**src/rtl/mem_io_bus_ctrl_if.sv**
```systemverilog
// CPU load/store/fetch port between the core (master) and mem_io_bus_ctrl (slave).
interface mem_io_bus_ctrl_if;
  logic        cpu_req;
  logic        cpu_we;
  logic [31:0] cpu_addr;
  logic [31:0] cpu_wdata;
  logic [31:0] cpu_rdata;
  logic        cpu_ready;

  modport master (output cpu_req, cpu_we, cpu_addr, cpu_wdata,
                  input  cpu_rdata, cpu_ready);
  modport slave  (input  cpu_req, cpu_we, cpu_addr, cpu_wdata,
                  output cpu_rdata, cpu_ready);
endinterface

```
**src/rtl/mem_io_bus_ctrl.sv**
```systemverilog
// Bus controller: decodes CPU accesses to the unified RAM or a polled IO bank
// (switches, button event flags, LEDs) and returns each with a one-cycle ready.
module mem_io_bus_ctrl #(
  parameter int unsigned MEM_AW  = 13,
  parameter logic [15:0] IO_BASE = 16'hFFFF,
  parameter int unsigned SW_W    = 16,
  parameter int unsigned BTN_W   = 4,
  parameter int unsigned LED_W   = 16
) (
  input  logic                clk,
  input  logic                rst_n,
  mem_io_bus_ctrl_if.slave    bus,
  output logic                mem_we,
  output logic [MEM_AW-1:0]   mem_addr,
  output logic [31:0]         mem_din,
  input  logic [31:0]         mem_dout,
  input  logic [SW_W-1:0]     sw_in,
  input  logic [BTN_W-1:0]    btn_in,
  output logic [LED_W-1:0]    led_out
);

  localparam int unsigned RAM_TOP = MEM_AW + 2;
  localparam logic [13:0] OFF_SW  = 14'd0;
  localparam logic [13:0] OFF_BTN = 14'd1;
  localparam logic [13:0] OFF_LED = 14'd2;

  typedef enum logic [2:0] {IDLE, RD_ADDR, RD_DATA, WR, RESP} state_t;
  state_t state;

  logic [SW_W-1:0]  sw_s1, sw_s2;
  logic [BTN_W-1:0] btn_s1, btn_s2, btn_s3, btn_flags;
  logic [BTN_W-1:0] btn_clr_c;
  logic             sel_ram_c, sel_io_c, accept_c;
  logic [13:0]      io_off_c;
  logic [31:0]      io_rdata_c;
  logic             unused_addr_bits;

  // Byte-lane bits are irrelevant to a word-wide bus.
  assign unused_addr_bits = ^bus.cpu_addr[1:0];

  assign sel_ram_c = (bus.cpu_addr[31:RAM_TOP] == '0);
  assign sel_io_c  = (bus.cpu_addr[31:16] == IO_BASE);
  assign io_off_c  = bus.cpu_addr[15:2];
  assign accept_c  = (state == IDLE) && bus.cpu_req;
  assign btn_clr_c = {BTN_W{accept_c && !bus.cpu_we && sel_io_c && (io_off_c == OFF_BTN)}};

  // IO read mux; holes in the IO page read as zero.
  always_comb begin
    io_rdata_c = '0;
    if (sel_io_c) begin
      case (io_off_c)
        OFF_SW:  io_rdata_c = 32'(sw_s2);
        OFF_BTN: io_rdata_c = 32'(btn_flags);
        OFF_LED: io_rdata_c = 32'(led_out);
        default: io_rdata_c = '0;
      endcase
    end
  end

  // Input synchronizers and sticky button flags; a new edge beats a same-cycle clear.
  always_ff @(posedge clk or negedge rst_n) begin
    if (!rst_n) begin
      sw_s1     <= '0;
      sw_s2     <= '0;
      btn_s1    <= '0;
      btn_s2    <= '0;
      btn_s3    <= '0;
      btn_flags <= '0;
    end else begin
      sw_s1     <= sw_in;
      sw_s2     <= sw_s1;
      btn_s1    <= btn_in;
      btn_s2    <= btn_s1;
      btn_s3    <= btn_s2;
      btn_flags <= (btn_flags & ~btn_clr_c) | (btn_s2 & ~btn_s3);
    end
  end

  // Access sequencer; cpu_ready is high exactly while in RESP.
  always_ff @(posedge clk or negedge rst_n) begin
    if (!rst_n) begin
      state         <= IDLE;
      bus.cpu_ready <= 1'b0;
      bus.cpu_rdata <= '0;
      mem_we        <= 1'b0;
      mem_addr      <= '0;
      mem_din       <= '0;
      led_out       <= '0;
    end else begin
      bus.cpu_ready <= 1'b0;
      mem_we        <= 1'b0;
      case (state)
        IDLE: begin
          if (bus.cpu_req) begin
            if (sel_ram_c) begin
              mem_addr <= bus.cpu_addr[RAM_TOP-1:2];
              if (bus.cpu_we) begin
                mem_we  <= 1'b1;
                mem_din <= bus.cpu_wdata;
                state   <= WR;
              end else begin
                state <= RD_ADDR;
              end
            end else begin
              state         <= RESP;
              bus.cpu_ready <= 1'b1;
              if (bus.cpu_we) begin
                if (sel_io_c && (io_off_c == OFF_LED)) led_out <= bus.cpu_wdata[LED_W-1:0];
              end else begin
                bus.cpu_rdata <= io_rdata_c;
              end
            end
          end
        end
        RD_ADDR: state <= RD_DATA;
        RD_DATA: begin
          bus.cpu_rdata <= mem_dout;
          bus.cpu_ready <= 1'b1;
          state         <= RESP;
        end
        WR: begin
          bus.cpu_ready <= 1'b1;
          state         <= RESP;
        end
        RESP:    state <= IDLE;
        default: state <= IDLE;
      endcase
    end
  end

endmodule

```
**src/flat_wrapper.sv**
```systemverilog
// flat-port wrapper written by rule: the top's interface ports become plain ports
module mem_io_bus_ctrl_flat 
#(
  parameter int unsigned MEM_AW  = 13,
  parameter logic [15:0] IO_BASE = 16'hFFFF,
  parameter int unsigned SW_W    = 16,
  parameter int unsigned BTN_W   = 4,
  parameter int unsigned LED_W   = 16
)
  (clk, rst_n, mem_we, mem_addr, mem_din, mem_dout, sw_in, btn_in, led_out, bus_cpu_req, bus_cpu_we, bus_cpu_addr, bus_cpu_wdata, bus_cpu_rdata, bus_cpu_ready);
  mem_io_bus_ctrl_if bus_i ();
  input  logic clk;
  input  logic rst_n;
  output logic mem_we;
  output logic [MEM_AW-1:0] mem_addr;
  output logic [31:0] mem_din;
  input  logic [31:0] mem_dout;
  input  logic [SW_W-1:0] sw_in;
  input  logic [BTN_W-1:0] btn_in;
  output logic [LED_W-1:0] led_out;
  input wire logic [$bits(bus_i.cpu_req)-1:0] bus_cpu_req;
  input wire logic [$bits(bus_i.cpu_we)-1:0] bus_cpu_we;
  input wire logic [$bits(bus_i.cpu_addr)-1:0] bus_cpu_addr;
  input wire logic [$bits(bus_i.cpu_wdata)-1:0] bus_cpu_wdata;
  output wire logic [$bits(bus_i.cpu_rdata)-1:0] bus_cpu_rdata;
  output wire logic [$bits(bus_i.cpu_ready)-1:0] bus_cpu_ready;
  assign bus_i.cpu_req = bus_cpu_req;
  assign bus_i.cpu_we = bus_cpu_we;
  assign bus_i.cpu_addr = bus_cpu_addr;
  assign bus_i.cpu_wdata = bus_cpu_wdata;
  assign bus_cpu_rdata = bus_i.cpu_rdata;
  assign bus_cpu_ready = bus_i.cpu_ready;
  mem_io_bus_ctrl #(.MEM_AW(MEM_AW), .IO_BASE(IO_BASE), .SW_W(SW_W), .BTN_W(BTN_W), .LED_W(LED_W)) u_core (.clk(clk), .rst_n(rst_n), .bus(bus_i), .mem_we(mem_we), .mem_addr(mem_addr), .mem_din(mem_din), .mem_dout(mem_dout), .sw_in(sw_in), .btn_in(btn_in), .led_out(led_out));
endmodule
```
**config.mk**
```make
export PLATFORM = ihp-sg13g2
export DESIGN_NAME = mem_io_bus_ctrl_flat
export DESIGN_NICKNAME = d
export VERILOG_FILES = /design/src/rtl/mem_io_bus_ctrl_if.sv /design/src/rtl/mem_io_bus_ctrl.sv /design/src/flat_wrapper.sv
export SDC_FILE = /design/constraint.sdc
export NUM_CORES = 1
export LEC_CHECK = 0
export BUFFER_PORTS_ARGS = -buffer_cell sg13g2_buf_2
export CORE_ASPECT_RATIO = 0.8
export CORE_UTILIZATION = 54
export DETAILED_ROUTE_END_ITERATION = 7
export PLACE_DENSITY = 0.87
export SLEW_MARGIN = 30
export SYNTH_ARGS = -nofsm -noshare
export SYNTH_HDL_FRONTEND = slang
export SYNTH_SLANG_ARGS = --single-unit
```
**constraint.sdc**
```tcl
create_clock -name clk -period 2.9 [get_ports clk]
set_input_delay 0.29 -clock clk [delete_from_list [all_inputs] [get_ports clk]]
set_output_delay 0.29 -clock clk [all_outputs]
set_load 0.1 [all_outputs]
```
Yosys cells after proc, flatten, opt, wreduce, memory -nomap -nowiden --
Index checks and enable logic that the tools add are counted.
Storage, ports and cells: register bits 146, bits of input ports 120, logic and storage cells 60
Operators by class: equality and inequality tests 9, multiplexer cells 17, bitwise operators 6, reductions and logical operators 15
Operators with widths (count):
- $mux W32 | 3
- $pmux W32 S2 | 1
- $pmux W16 S3 | 1
- $logic_not A17 Y1 | 1
- $eq A16 B16 Y1 const B | 1
- $mux W16 | 1
- $eq A14 B1 Y1 const B | 1
- $eq A14 B2 Y1 const B | 1
- $logic_not A14 Y1 | 1
- $pmux W3 S3 | 1
- $and A4 B4 Y4 | 2
- $not A4 Y4 | 2
- $reduce_and A4 Y1 | 2
- $eq A3 B2 Y1 const B | 2
- $mux W1 | 6
- $mux W3 | 2
- $ne A2 B2 Y1 const B | 3
- $logic_and A1 B1 Y1 | 5
- $reduce_and A5 Y1 | 1
- $or A4 B4 Y4 | 1
- $eq A3 B1 Y1 const B | 1
- $logic_not A3 Y1 | 1
- $reduce_and A3 Y1 | 1
- $mux W2 | 1
- other kinds (5) | 5

Longest topological paths before layout --
Gate-level depths: netlist (run 1).
depth in word-level cells 8, depth in mapped cells 8

Least setup slack after synthesis (run 1) --
Ideal clock, no wire load.
path kind input-to-reg, start input port bus_cpu_addr[8], end register u_core.led_out[0], arrival 1212 ps, path slack 1564 ps, stages on the path 8, path through nor4_2 -> and3_1 -> and4_1 -> buf_4 -> nand4_1 -> buf_4 -> buf_8 -> mux2_1
On the way: cells in the longest elaborated chain, start to end 3
RTL lines:
- start, declared | line flat_wrapper.sv:23 | input wire logic [$bits(bus_i.cpu_addr)-1:0] bus_cpu_addr;
- $eq A14 B2 Y1 | line mem_io_bus_ctrl.sv:108 | if (sel_io_c && (io_off_c == OFF_LED)) led_out <= bus.cpu_wdata[LED_W-1:0];
- $logic_and A1 B1 Y1 | line mem_io_bus_ctrl.sv:108
- $reduce_and A5 Y1 (no source line)
- end signal, assigned | line mem_io_bus_ctrl.sv:108
- end, declared | line mem_io_bus_ctrl.sv:19 | output logic [LED_W-1:0] led_out
No other way between the ends. A chain may end at the register's enable or synchronous reset.

Worst setup path after layout (run 1) --
start input port bus_cpu_addr[24], end register u_core.mem_din[11]
On the way: cells in the longest elaborated chain, start to end 2
RTL lines:
- $logic_not A17 Y1 | line mem_io_bus_ctrl.sv:41 | assign sel_ram_c = (bus.cpu_addr[31:RAM_TOP] == '0);
- $reduce_and A4 Y1 (no source line)
- end signal, assigned | line mem_io_bus_ctrl.sv:99 | mem_din <= bus.cpu_wdata;
- end, declared | line mem_io_bus_ctrl.sv:15 | output logic [31:0] mem_din,
No other way between the ends.

==> impl_metrics.csv, run 1 <==
group,metric,value,unit
clocking,clkLatencyLatePin,360,ps
worst_setup_path,rr_worst_depth,6,
clocking,cts_inserted_buffers,49,
synthesis,synth_area,10300,sq um
grt,grt_pass1_vias,4573,
worst_setup_path,slowest_stage,"and3_1",
grt,antenna_found_initial,0,
timing,slew_headroom,79.2,%
worst_setup_path,cpMostUsedCell,"buf_1",
worst_setup_path,cp.required,3150,ps
worst_setup_path,worstSetupPathType,"in2reg",
floorplan,die_area,30000,sq um
placed_design,io_buffers,212,
worst_setup_path,startpoint_type,"primary input",
worst_setup_path,path_delay_family,"simple AND/OR/NAND/NOR gates",
route,drc,0,
timing,layout_min_cycle_time,1700,ps
synthesis,synth.most_common_cell,"dfrbpq_1",
flow_run,drv_cap,0,
synthesis,ys_top_cells_by_area,"dfrbpq_1 69%, mux2_1 11%, a22oi_1 5.1%",
clocking,post_cts_resized,0,
synthesis,synth_top_cell_by_area,"dfrbpq_1",
layout,syn2layout_area_growth,37.2,%
power,peakVddDrop,5480,uV
synthesis,yosysWarnings,1,
synthesis,synth_common_cells,"146 x dfrbpq_1, 65 x mux2_1, 48 x a22oi_1",
hold_path,hold_start,"sw_in[8]",
hold_path,hold_depth,1,
grt,globalRouteOverflowTotal,0,
worst_setup_path,path_cells,"buf_2 > nor4_1 > nand3_1 > nor2_1 > and3_1 > buf_1 > buf_1 > mux2_1",
synthesis,ys.flop_type,"dfrbpq_1",
worst_setup_path,crit_fanout,8,
placed_design,dpl.hpwl,17.6,mm
floorplan,fp.dieH,159,um
placed_design,routabilityCongestion,0.600,
floorplan,die_x,189,um
floorplan,io_pins,215,
worst_setup_path,r2r-end,"u_core.mem_din[11]",
layout,finalInstanceArea,14100,sq um
clocking,cts_buffer_depth,3,
synthesis,yosysSeqAreaShare,69.4,%
synthesis,postSynthAreaPerCell,25.6,sq um
worst_setup_path,cp_data_arrival_time,1950,ps
synthesis,synth.distinct_cells,24,
grt,grt_pass1_wl,34.2,mm
floorplan,taps,0,
route,finalWirelength,23.4,mm
synthesis,syn_nets,523,
timing,fmax,587,MHz
power,p_leak,421,nW
clocking,path_clk_slew,30,ps
power,p_per_area,386,nW/um^2
layout,fillers,662,
run_status,status,"finished, violations left",
route,drtIter0Drc,255,
route,drtAntennaViolNets,0,
route,post_drt_wl_per_cell,32.5,um
route,route.detailed.vias_per_inst,6.00,
clocking,cts_sinks,146,
grt,grt_use_total,10.1,%
worst_setup_path,r2r_start,"u_core.state[2]",
synthesis,ys_ff_latch,146,
run_status,violations,"max-fanout violations",
timing,fin_crit_sh,58.7,%
clocking,htree_levels,5,
hold_path,worstHoldEndpoint,"u_core.sw_s1[8]",
floorplan,fp-row-count,32,
worst_setup_path,crit_path_end_kind,"register",
timing,whs,23.1,ps
timing,worst-slew-pin-transition,521,ps
layout,drive_gt1_share,36.6,%
timing,rsz0062_at_grt,"no",
layout,antenna_cells,0,
hold_path,min-delay-path-class,"in2reg",
floorplan,initial_core_util,55.3,%
placed_design,placed_area,12300,sq um
worst_setup_path,crit_buf_inv,3,
route,num_vias,4315,
synthesis,synth_cells,403,
clocking,cts_root_buf,"buf_8",
route,dr.pass1.iters,4,
worst_setup_path,r2r_slack,1230,ps
synthesis,synth_top_area_share,69.4,%
timing,slew_viol_final,0,
worst_setup_path,critPathMaxStageDelay,260,ps
timing,tns,0,ps
grt,grt_max_degree,17,
floorplan,coreArea,18600,sq um
timing,setup_viol,0,
timing,drv_fanout,1,
clocking,tritoncts,"done",
timing,skew,11.1,ps
timing,hold_violations,0,
layout,num-nets-final,827,
==> per-stage QoR <==
| step | power [mW] | worst slack, ps | util [%] | std cells |
|---|---|---|---|---|
| finish | 5.46 | 1200 | 75.9 | 719 |
| global route | 5.60 | 1090 | 75.9 | 719 |
| CTS | 5.46 | 1210 | 75.0 | 709 |
| detailed placement | 3.10 | 885 | 66.1 | 641 |
| global placement | 3.09 | 965 | 66.1 | 641 |
| floorplan | 2.97 | 1560 | - | 403 |
==> report_power, final <==
part / switching (mW) / total (mW) / internal (mW)
sequential: 0.0160 / 2.78 / 2.77
combinational: 0.217 / 0.313 / 0.0966
clock: 0.714 / 2.36 / 1.65
total: 0.946 / 5.46 / 4.51
==> routing by layer <==
| layer | global-route usage [%] | up-vias | routed length (um) | part of all wire [%] |
|---|---|---|---|---|
| Metal1 | - | 2205 | - | - |
| Metal2 | 23.9 | 2016 | 11700 | 50 |
| Metal3 | 17.0 | 94 | 11300 | 48 |
| Metal4 | 0.0294 | 0 | 440 | 1.9 |
| Metal5 | 0 | - | 0 | 0 |
==> placed cells by master, fill, tap and decap left out <==
cell	Yosys	routed
nor4_2	2	2
a221oi_1	16	16
and4_1	1	1
mux2_1	65	65
a21oi_1	1	1
buf_8	4	33
nor2_1	3	3
dfrbpq_1	146	146
nor4_1	6	6
nor2b_1	6	6
buf_1	13	54
a22oi_1	48	48
and2_1	3	3
nand4_1	5	5
buf_16	0	16
and3_1	5	5
o21ai_1	4	4
dlygate4sd3_1	0	15
a21o_1	5	5
nand2_1	2	2
buf_2	7	212
nand3b_1	16	16
nand3_1	1	1
inv_1	36	50
nor3_1	4	4
==> state kept, by name, indices dropped and copies added (netlist names), 3 cells and up <==
name / cells
u_core.btn_s2: 4
u_core.btn_s1: 4
u_core.bus.cpu_rdata: 32
u_core.led_out: 16
u_core.sw_s1: 16
u_core.btn_flags: 4
u_core.state: 3
u_core.btn_s3: 4
u_core.mem_addr: 13
u_core.mem_din: 32
u_core.sw_s2: 16
==> cells by family after synthesis <==
logic type / share of synthesized area, %
compound gates: 8.36
mux: 11.4
simple gates: 5.90
buf+inv: 4.91
flops: 69.4
==> worst max path at each step <==
stage	startpoint	to	slack, ps	cells past startpoint
floorplan	bus_cpu_addr[8]	u_core.led_out[0]	1560	8
global placement	bus_cpu_addr[29]	u_core.mem_din[7]	960	8
detailed placement	bus_cpu_addr[24]	u_core.mem_din[11]	880	8
CTS	bus_cpu_addr[29]	u_core.mem_din[11]	1210	8
global route	bus_cpu_addr[29]	u_core.mem_din[11]	1090	8
finish	bus_cpu_addr[24]	u_core.mem_din[11]	1200	8
==> cell type report <==
| cell class | count | area [sq um] | share of cell area (%) |
|---|---|---|---|
| Timing Repair Buffer | 281 | 2560 | 18.1 |
| Sequential cell | 146 | 7150 | 50.6 |
| Clock buffer | 49 | 1500 | 10.6 |
| Multi-Input combinational cell | 193 | 2650 | 18.7 |
| Inverter | 36 | 196 | 1.39 |
| Clock inverter | 14 | 76.2 | 0.539 |
==> what timing repair did <==
item / in CTS / in global routing
setup buffers: 0 / 0
hold buffers: 5 / 10
hold endpoints to repair: 5 / 10
(Power assumes the default switching activity.)
==> run 2: changes to the inputs <==
--- a/config.mk
+++ b/config.mk
@@ -7,9 +7,9 @@
 export LEC_CHECK = 0
 export BUFFER_PORTS_ARGS = -buffer_cell sg13g2_buf_2
 export CORE_ASPECT_RATIO = 0.8
-export CORE_UTILIZATION = 54
+export CORE_UTILIZATION = 50
 export DETAILED_ROUTE_END_ITERATION = 7
-export PLACE_DENSITY = 0.87
+export PLACE_DENSITY = 0.81
 export SLEW_MARGIN = 30
 export SYNTH_ARGS = -nofsm -noshare
 export SYNTH_HDL_FRONTEND = slang
==> constraint.sdc (replaced) <==
create_clock -name clk -period 1.7 [get_ports clk]
set_input_delay 0.17 -clock clk [delete_from_list [all_inputs] [get_ports clk]]
set_output_delay 0.17 -clock clk [all_outputs]
set_load 0.1 [all_outputs]
==> run 2 against run 1 <==
The flow still finishes with violations (max-fanout violations). Sequential power up 71%. Highest routed layer unchanged. Critical path type unchanged. Critical endpoint is now u_core.led_out[15]. Clock power up 72%. Total power increased by 72%. Non-clock buffer count rose by 52.
==> impl_metrics.csv, run 2 (synthesis results as in run 1) <==
group,metric,value,unit
run_status,status,"finished, violations left",
run_status,violations,"max-fanout violations",
worst_setup_path,r2r-end,"u_core.mem_din[19]",
worst_setup_path,crit_path_end_kind,"register",
placed_design,routabilityCongestion,0.598,
flow_run,drv_cap,0,
layout,register_area,7150,sq um
floorplan,coreArea,19900,sq um
grt,grt_pass1_vias,4929,
worst_setup_path,cp_data_arrival_time,1750,ps
grt,grt_pass1_wl,38.4,mm
layout,drive_gt1_share,35.4,%
timing,hold_violations,0,
worst_setup_path,slowest_stage,"dlygate4sd3_1",
timing,layout_min_cycle_time,1510,ps
floorplan,fp.dieH,163,um
floorplan,die_area,32000,sq um
power,clkPwrFrac,43.1,%
placed_design,dpl.hpwl,18.2,mm
power,seqPwrFrac,50.5,%
timing,slew_viol_final,0,
clocking,post_cts_resized,0,
worst_setup_path,crit_fanout,8,
clocking,tritoncts,"done",
hold_path,hold_depth,2,
route,dr.pass1.iters,4,
grt,grt_use_total,10.8,%
grt,grt_max_degree,17,
clocking,htree_levels,5,
route,num_vias,4567,
route,drtAntennaViolNets,0,
floorplan,initial_core_util,51.7,%
layout,num-nets-final,879,
layout,final_common_cell,"buf_2",
floorplan,taps,0,
timing,tns,0,ps
power,peakVddDrop,10500,uV
route,finalWirelength,25.8,mm
floorplan,die_x,196,um
timing,drv_fanout,1,
power,p_sw,1.65,mW
clocking,clkLatencyLatePin,360,ps
hold_path,min-delay-path-class,"in2reg",
worst_setup_path,cp.required,1940,ps
timing,skew,6.18,ps
timing,fin_crit_sh,88.9,%
layout,fillers,749,
clocking,cts_buffer_depth,3,
clocking,cts_inserted_buffers,49,
clocking,cts_setup_buffers,0,
worst_setup_path,path_delay_family,"buffers and inverters",
power,power_frac_comb,6.4,%
hold_path,hold_start,"bus_cpu_wdata[7]",
grt,antenna_found_initial,0,
placed_design,io_buffers,212,
floorplan,fp-row-count,33,
route,drc,0,
layout,multi_input_area,2650,sq um
timing,worst-slew-pin-transition,311,ps
layout,syn2layout_area_growth,45.5,%
worst_setup_path,r2r_start,"u_core.state[2]",
layout,reg_top3,"u_core.bus.cpu_rdata (32), u_core.mem_din (32)",
grt,globalRouteOverflowTotal,0,
timing,fmax,662,MHz
worst_setup_path,path_cells,"dlygate4sd3_1 > buf_2 > nor4_2 > and3_1 > and4_1 > nand4_1 > buf_4 > buf_1 > mux2_1",
timing,whs,16.9,ps
worst_setup_path,rr_worst_depth,6,
layout,antenna_cells,0,
timing,rsz0062_at_grt,"no",
clocking,cts_root_buf,"buf_8",
power,sw_frac_of_total,17.5,%
route,drtIter0Drc,259,
floorplan,io_pins,215,
timing,setup_viol,0,
layout,final_cell_mix,"217 x buf_2, 146 x dfrbpq_1, 65 x mux2_1",
worst_setup_path,r2r_slack,320,ps
power,p_leak,461,nW
worst_setup_path,worstSetupPathType,"in2reg",
hold_path,worstHoldEndpoint,"u_core.led_out[7]",
route,route.detailed.vias_per_inst,5.92,
worst_setup_path,critPathMaxStageDelay,370,ps
power,p_int,7.75,mW
clocking,cts_sinks,146,
route,post_drt_wl_per_cell,33.4,um
worst_setup_path,crit_buf_inv,4,
power,p_per_area,627,nW/um^2
clocking,path_clk_slew,30,ps
timing,slew_headroom,87.6,%
worst_setup_path,startpoint_type,"primary input",
[run 2: area by class of cell]
cell class              instances  area share (%)
clock inverters                14           0.508
repair buffers                333            22.8
clock buffers                  49            10.0
flip-flops and latches        146            47.7
inverters                      36            1.31
multi-input cells             193            17.7
[run 2: what timing repair did]
action	CTS	global route
endpoints found under the hold margin	61	0
hold buffers	58	0
setup endpoints to repair	0	0
[run 2: power groups by stage]
stage	logic (mW)	registers, mW	clock network [mW]
global placement	0.497	4.78	0
global route	0.633	4.75	4.26
detailed placement	0.509	4.78	0
floorplan	0.0706	4.99	0
CTS	0.594	4.75	4.06
finish	0.601	4.75	4.05
[run 2: metrics by stage]
| step | worst slack (ps) | cells | total power, mW | util, % | instance area [sq um] |
|---|---|---|---|---|---|
| after global routing | 123 | 771 | 9.64 | 75.2 | 15000 |
| after CTS | 268 | 771 | 9.41 | 75.2 | 15000 |
| after floorplan | 484 | 403 | 5.06 | - | 10300 |
| after detailed placement | 140 | 650 | 5.29 | 62.6 | 12500 |
| after global placement | 142 | 650 | 5.28 | 62.6 | 12500 |
| final | 188 | 771 | 9.40 | 75.2 | 15000 |
[run 2: worst register-to-register path, stage by stage (launching register included)]
cell and delay [ps]:
dfrbpq_1 200, nor2_1 130, and3_1 210, and3_1 320, buf_16 150, buf_8 90
mux2_1 170
[run 2: worst max path at each step]
stage | start | end | slack [ps] | cells past startpoint
global route | bus_cpu_addr[6] | u_core.btn_flags[2] | 120 | 8
CTS | bus_cpu_addr[6] | u_core.led_out[15] | 270 | 9
global placement | bus_cpu_addr[24] | u_core.mem_din[15] | 140 | 7
detailed placement | bus_cpu_addr[24] | u_core.mem_din[17] | 140 | 8
finish | bus_cpu_addr[6] | u_core.led_out[15] | 190 | 9
floorplan | bus_cpu_addr[8] | u_core.led_out[0] | 480 | 8
[run 2: routing by layer]
layer / routed length (um) / track usage [%] / share of wire [%]
Metal3: 11600 / 17.0 / 45
Metal5: 0 / 0 / 0
Metal2: 13600 / 27.5 / 53
Metal4: 596 / 0 / 2.3
==> run 3: changes to the inputs <==
--- a/config.mk
+++ b/config.mk
@@ -7,9 +7,9 @@
 export LEC_CHECK = 0
 export BUFFER_PORTS_ARGS = -buffer_cell sg13g2_buf_2
 export CORE_ASPECT_RATIO = 0.8
-export CORE_UTILIZATION = 50
+export CORE_UTILIZATION = 45
 export DETAILED_ROUTE_END_ITERATION = 7
-export PLACE_DENSITY = 0.81
+export PLACE_DENSITY = 0.77
 export SLEW_MARGIN = 30
 export SYNTH_ARGS = -nofsm -noshare
 export SYNTH_HDL_FRONTEND = slang
==> constraint.sdc (replaced) <==
create_clock -name clk -period 1.3 [get_ports clk]
set_input_delay 0.13 -clock clk [delete_from_list [all_inputs] [get_ports clk]]
set_output_delay 0.13 -clock clk [all_outputs]
set_load 0.1 [all_outputs]
==> run 3 against run 2 <==
The flow still finishes with violations (max-fanout violations). Combinational power increased by 44%. Routed wire length increased by 4.8%. Clock-buffer cell count unchanged. Via count increased by 5.3%. Critical path type unchanged. Critical endpoint is now u_core.led_out[4].
==> impl_metrics.csv, run 3 (synthesis results as in run 1) <==
group,metric,value,unit
worst_setup_path,cp.required,1540,ps
clocking,cts_sinks,146,
route,route.detailed.vias_per_inst,5.82,
worst_setup_path,worstSetupPathType,"in2reg",
route,finalWirelength,27.0,mm
route,highest_layer,"Metal4",
floorplan,fp.dieH,170,um
timing,fmax,800,MHz
route,dr.pass1.iters,4,
clocking,tritoncts,"done",
route,drtIter0Drc,307,
layout,reg_top3,"u_core.bus.cpu_rdata (32), u_core.mem_din (32)",
timing,hold_violations,0,
layout,register_area,7150,sq um
clocking,htree_levels,5,
layout,num-nets-final,934,
timing,fin_crit_sh,96.1,%
placed_design,io_buffers,212,
route,routed-wl-metal4,1.24,mm
layout,final_common_cell,"buf_2",
timing,skew,6.53,ps
timing,whs,13.7,ps
timing,slew_viol_final,0,
clocking,cts_root_buf,"buf_8",
placed_design,dpl.hpwl,18.5,mm
power,peakVddDrop,9150,uV
route,drtAntennaViolNets,0,
route,drc,0,
floorplan,initial_core_util,46.1,%
worst_setup_path,crit_fanout,7,
clocking,cts_inserted_buffers,49,
floorplan,die_x,204,um
floorplan,io_pins,215,
timing,tns,0,ps
timing,layout_min_cycle_time,1250,ps
clocking,path_clk_slew,30,ps
grt,grt_pass1_vias,5167,
timing,slew_headroom,86.9,%
power,p_leak,581,nW
worst_setup_path,crit_path_end_kind,"register",
timing,rsz0062_at_grt,"no",
run_status,violations,"max-fanout violations",
clocking,cts_buffer_depth,3,
layout,syn2layout_area_growth,52.9,%
timing,drv_fanout,1,
worst_setup_path,startpoint_type,"primary input",
grt,antenna_found_initial,0,
worst_setup_path,cp_data_arrival_time,1490,ps
clocking,clkLatencyLatePin,370,ps
route,post_drt_wl_per_cell,32.7,um
route,num_vias,4808,
grt,grt_use_total,10.4,%
grt,grt_pass1_wl,40.0,mm
layout,drive_gt1_share,36.1,%
grt,globalRouteOverflowTotal,0,
floorplan,fp-row-count,35,
layout,antenna_cells,0,
floorplan,taps,0,
placed_design,routabilityCongestion,0.590,
timing,worst-slew-pin-transition,329,ps
route,wl_metal3,11.7,mm
layout,multi_input_area,2670,sq um
run_status,status,"finished, violations left",
route,metal2Wirelength,14.1,mm
timing,setup_viol,0,
floorplan,coreArea,22400,sq um
layout,fillers,880,
flow_run,drv_cap,0,
hold_path,min-delay-path-class,"in2reg",
layout,final_cell_mix,"230 x buf_2, 146 x dfrbpq_1, 87 x dlygate4sd3_1",
floorplan,die_area,34800,sq um
power,p_per_area,783,nW/um^2
grt,grt_max_degree,17,
-- run 3: cell types whose count changed in the layout (fill, tap and decap cells not counted) --
cell / previous run / this run
buf_2: 217 / 230
and3_1: 5 / 4
buf_8: 35 / 38
buf_1: 53 / 57
dlygate4sd3_1: 58 / 87
nor2_2: 0 / 1
buf_4: 2 / 9
nor2_1: 3 / 2
nor4_1: 6 / 5
buf_16: 17 / 16
nor4_2: 2 / 3
and3_2: 0 / 1
-- run 3: area by class of cell --
cell class | instances | share of cell area (%)
Sequential cell | 146 | 45.4
Clock buffer | 49 | 9.54
Clock inverter | 14 | 0.483
Inverter | 36 | 1.24
Multi-Input combinational cell | 193 | 16.9
Timing Repair Buffer | 388 | 26.5
-- run 3: path summary, 6_finish.rpt --
check,to,depth (start not counted),slack (ps),startpoint
setup / recovery,u_core.led_out[4],9,50,bus_cpu_addr[7]
hold / removal,u_core.bus.cpu_rdata[8],3,10,mem_dout[8]
setup reg to reg,u_core.mem_din[26],6,100,u_core.state[2]
hold reg to reg,u_core.sw_s2[4],0,190,u_core.sw_s1[4]
max in group asynchronous,u_core.bus.cpu_rdata[11],3,770,rst_n
min in group asynchronous,u_core.mem_addr[12],2,110,rst_n
-- run 3: worst max-delay path, cell delays in order --
cell           delay (ps)
dlygate4sd3_1         360
buf_2                  80
nor4_2                 80
and3_1                140
and4_1                180
nand4_1               140
buf_4                 130
buf_1                  90
mux2_1                150
-- run 3: report_power, final --
| part | internal, mW | total (mW) | switching, mW |
|---|---|---|---|
| registers | 6.18 | 6.21 | 0.0384 |
| logic | 0.350 | 0.866 | 0.516 |
| clock network | 3.68 | 5.27 | 1.59 |
-- run 3: routing by layer --
layer   track usage (%)  vias to the layer above
Metal1                -                     2422
Metal4             1.20                        0
Metal5                0                        -
Metal3             15.9                      166
Metal2             25.8                     2220
-- run 3: through the flow --
| stage | instances | utilization [%] | worst slack, ps | cell area (sq um) | power, mW |
|---|---|---|---|---|---|
| 5_1_grt | 826 | 70.5 | 4.14 | 15800 | 12.7 |
| 3_3_place_gp | 670 | 56.8 | -110 | 12700 | 6.92 |
| 3_5_place_dp | 670 | 56.8 | -170 | 12700 | 6.94 |
| 4_1_cts | 820 | 70.2 | 22.1 | 15700 | 12.4 |
| 6_report | 826 | 70.5 | 50.5 | 15800 | 12.3 |
| 2_1_floorplan | 403 | - | 124 | 10300 | 6.62 |
-- run 3: repair_timing --
item	4_1_cts	5_1_grt
endpoints found under the hold margin	103	0
setup endpoints to repair	0	55
gates resized for setup	0	6
hold buffers	87	0
setup buffers	0	6
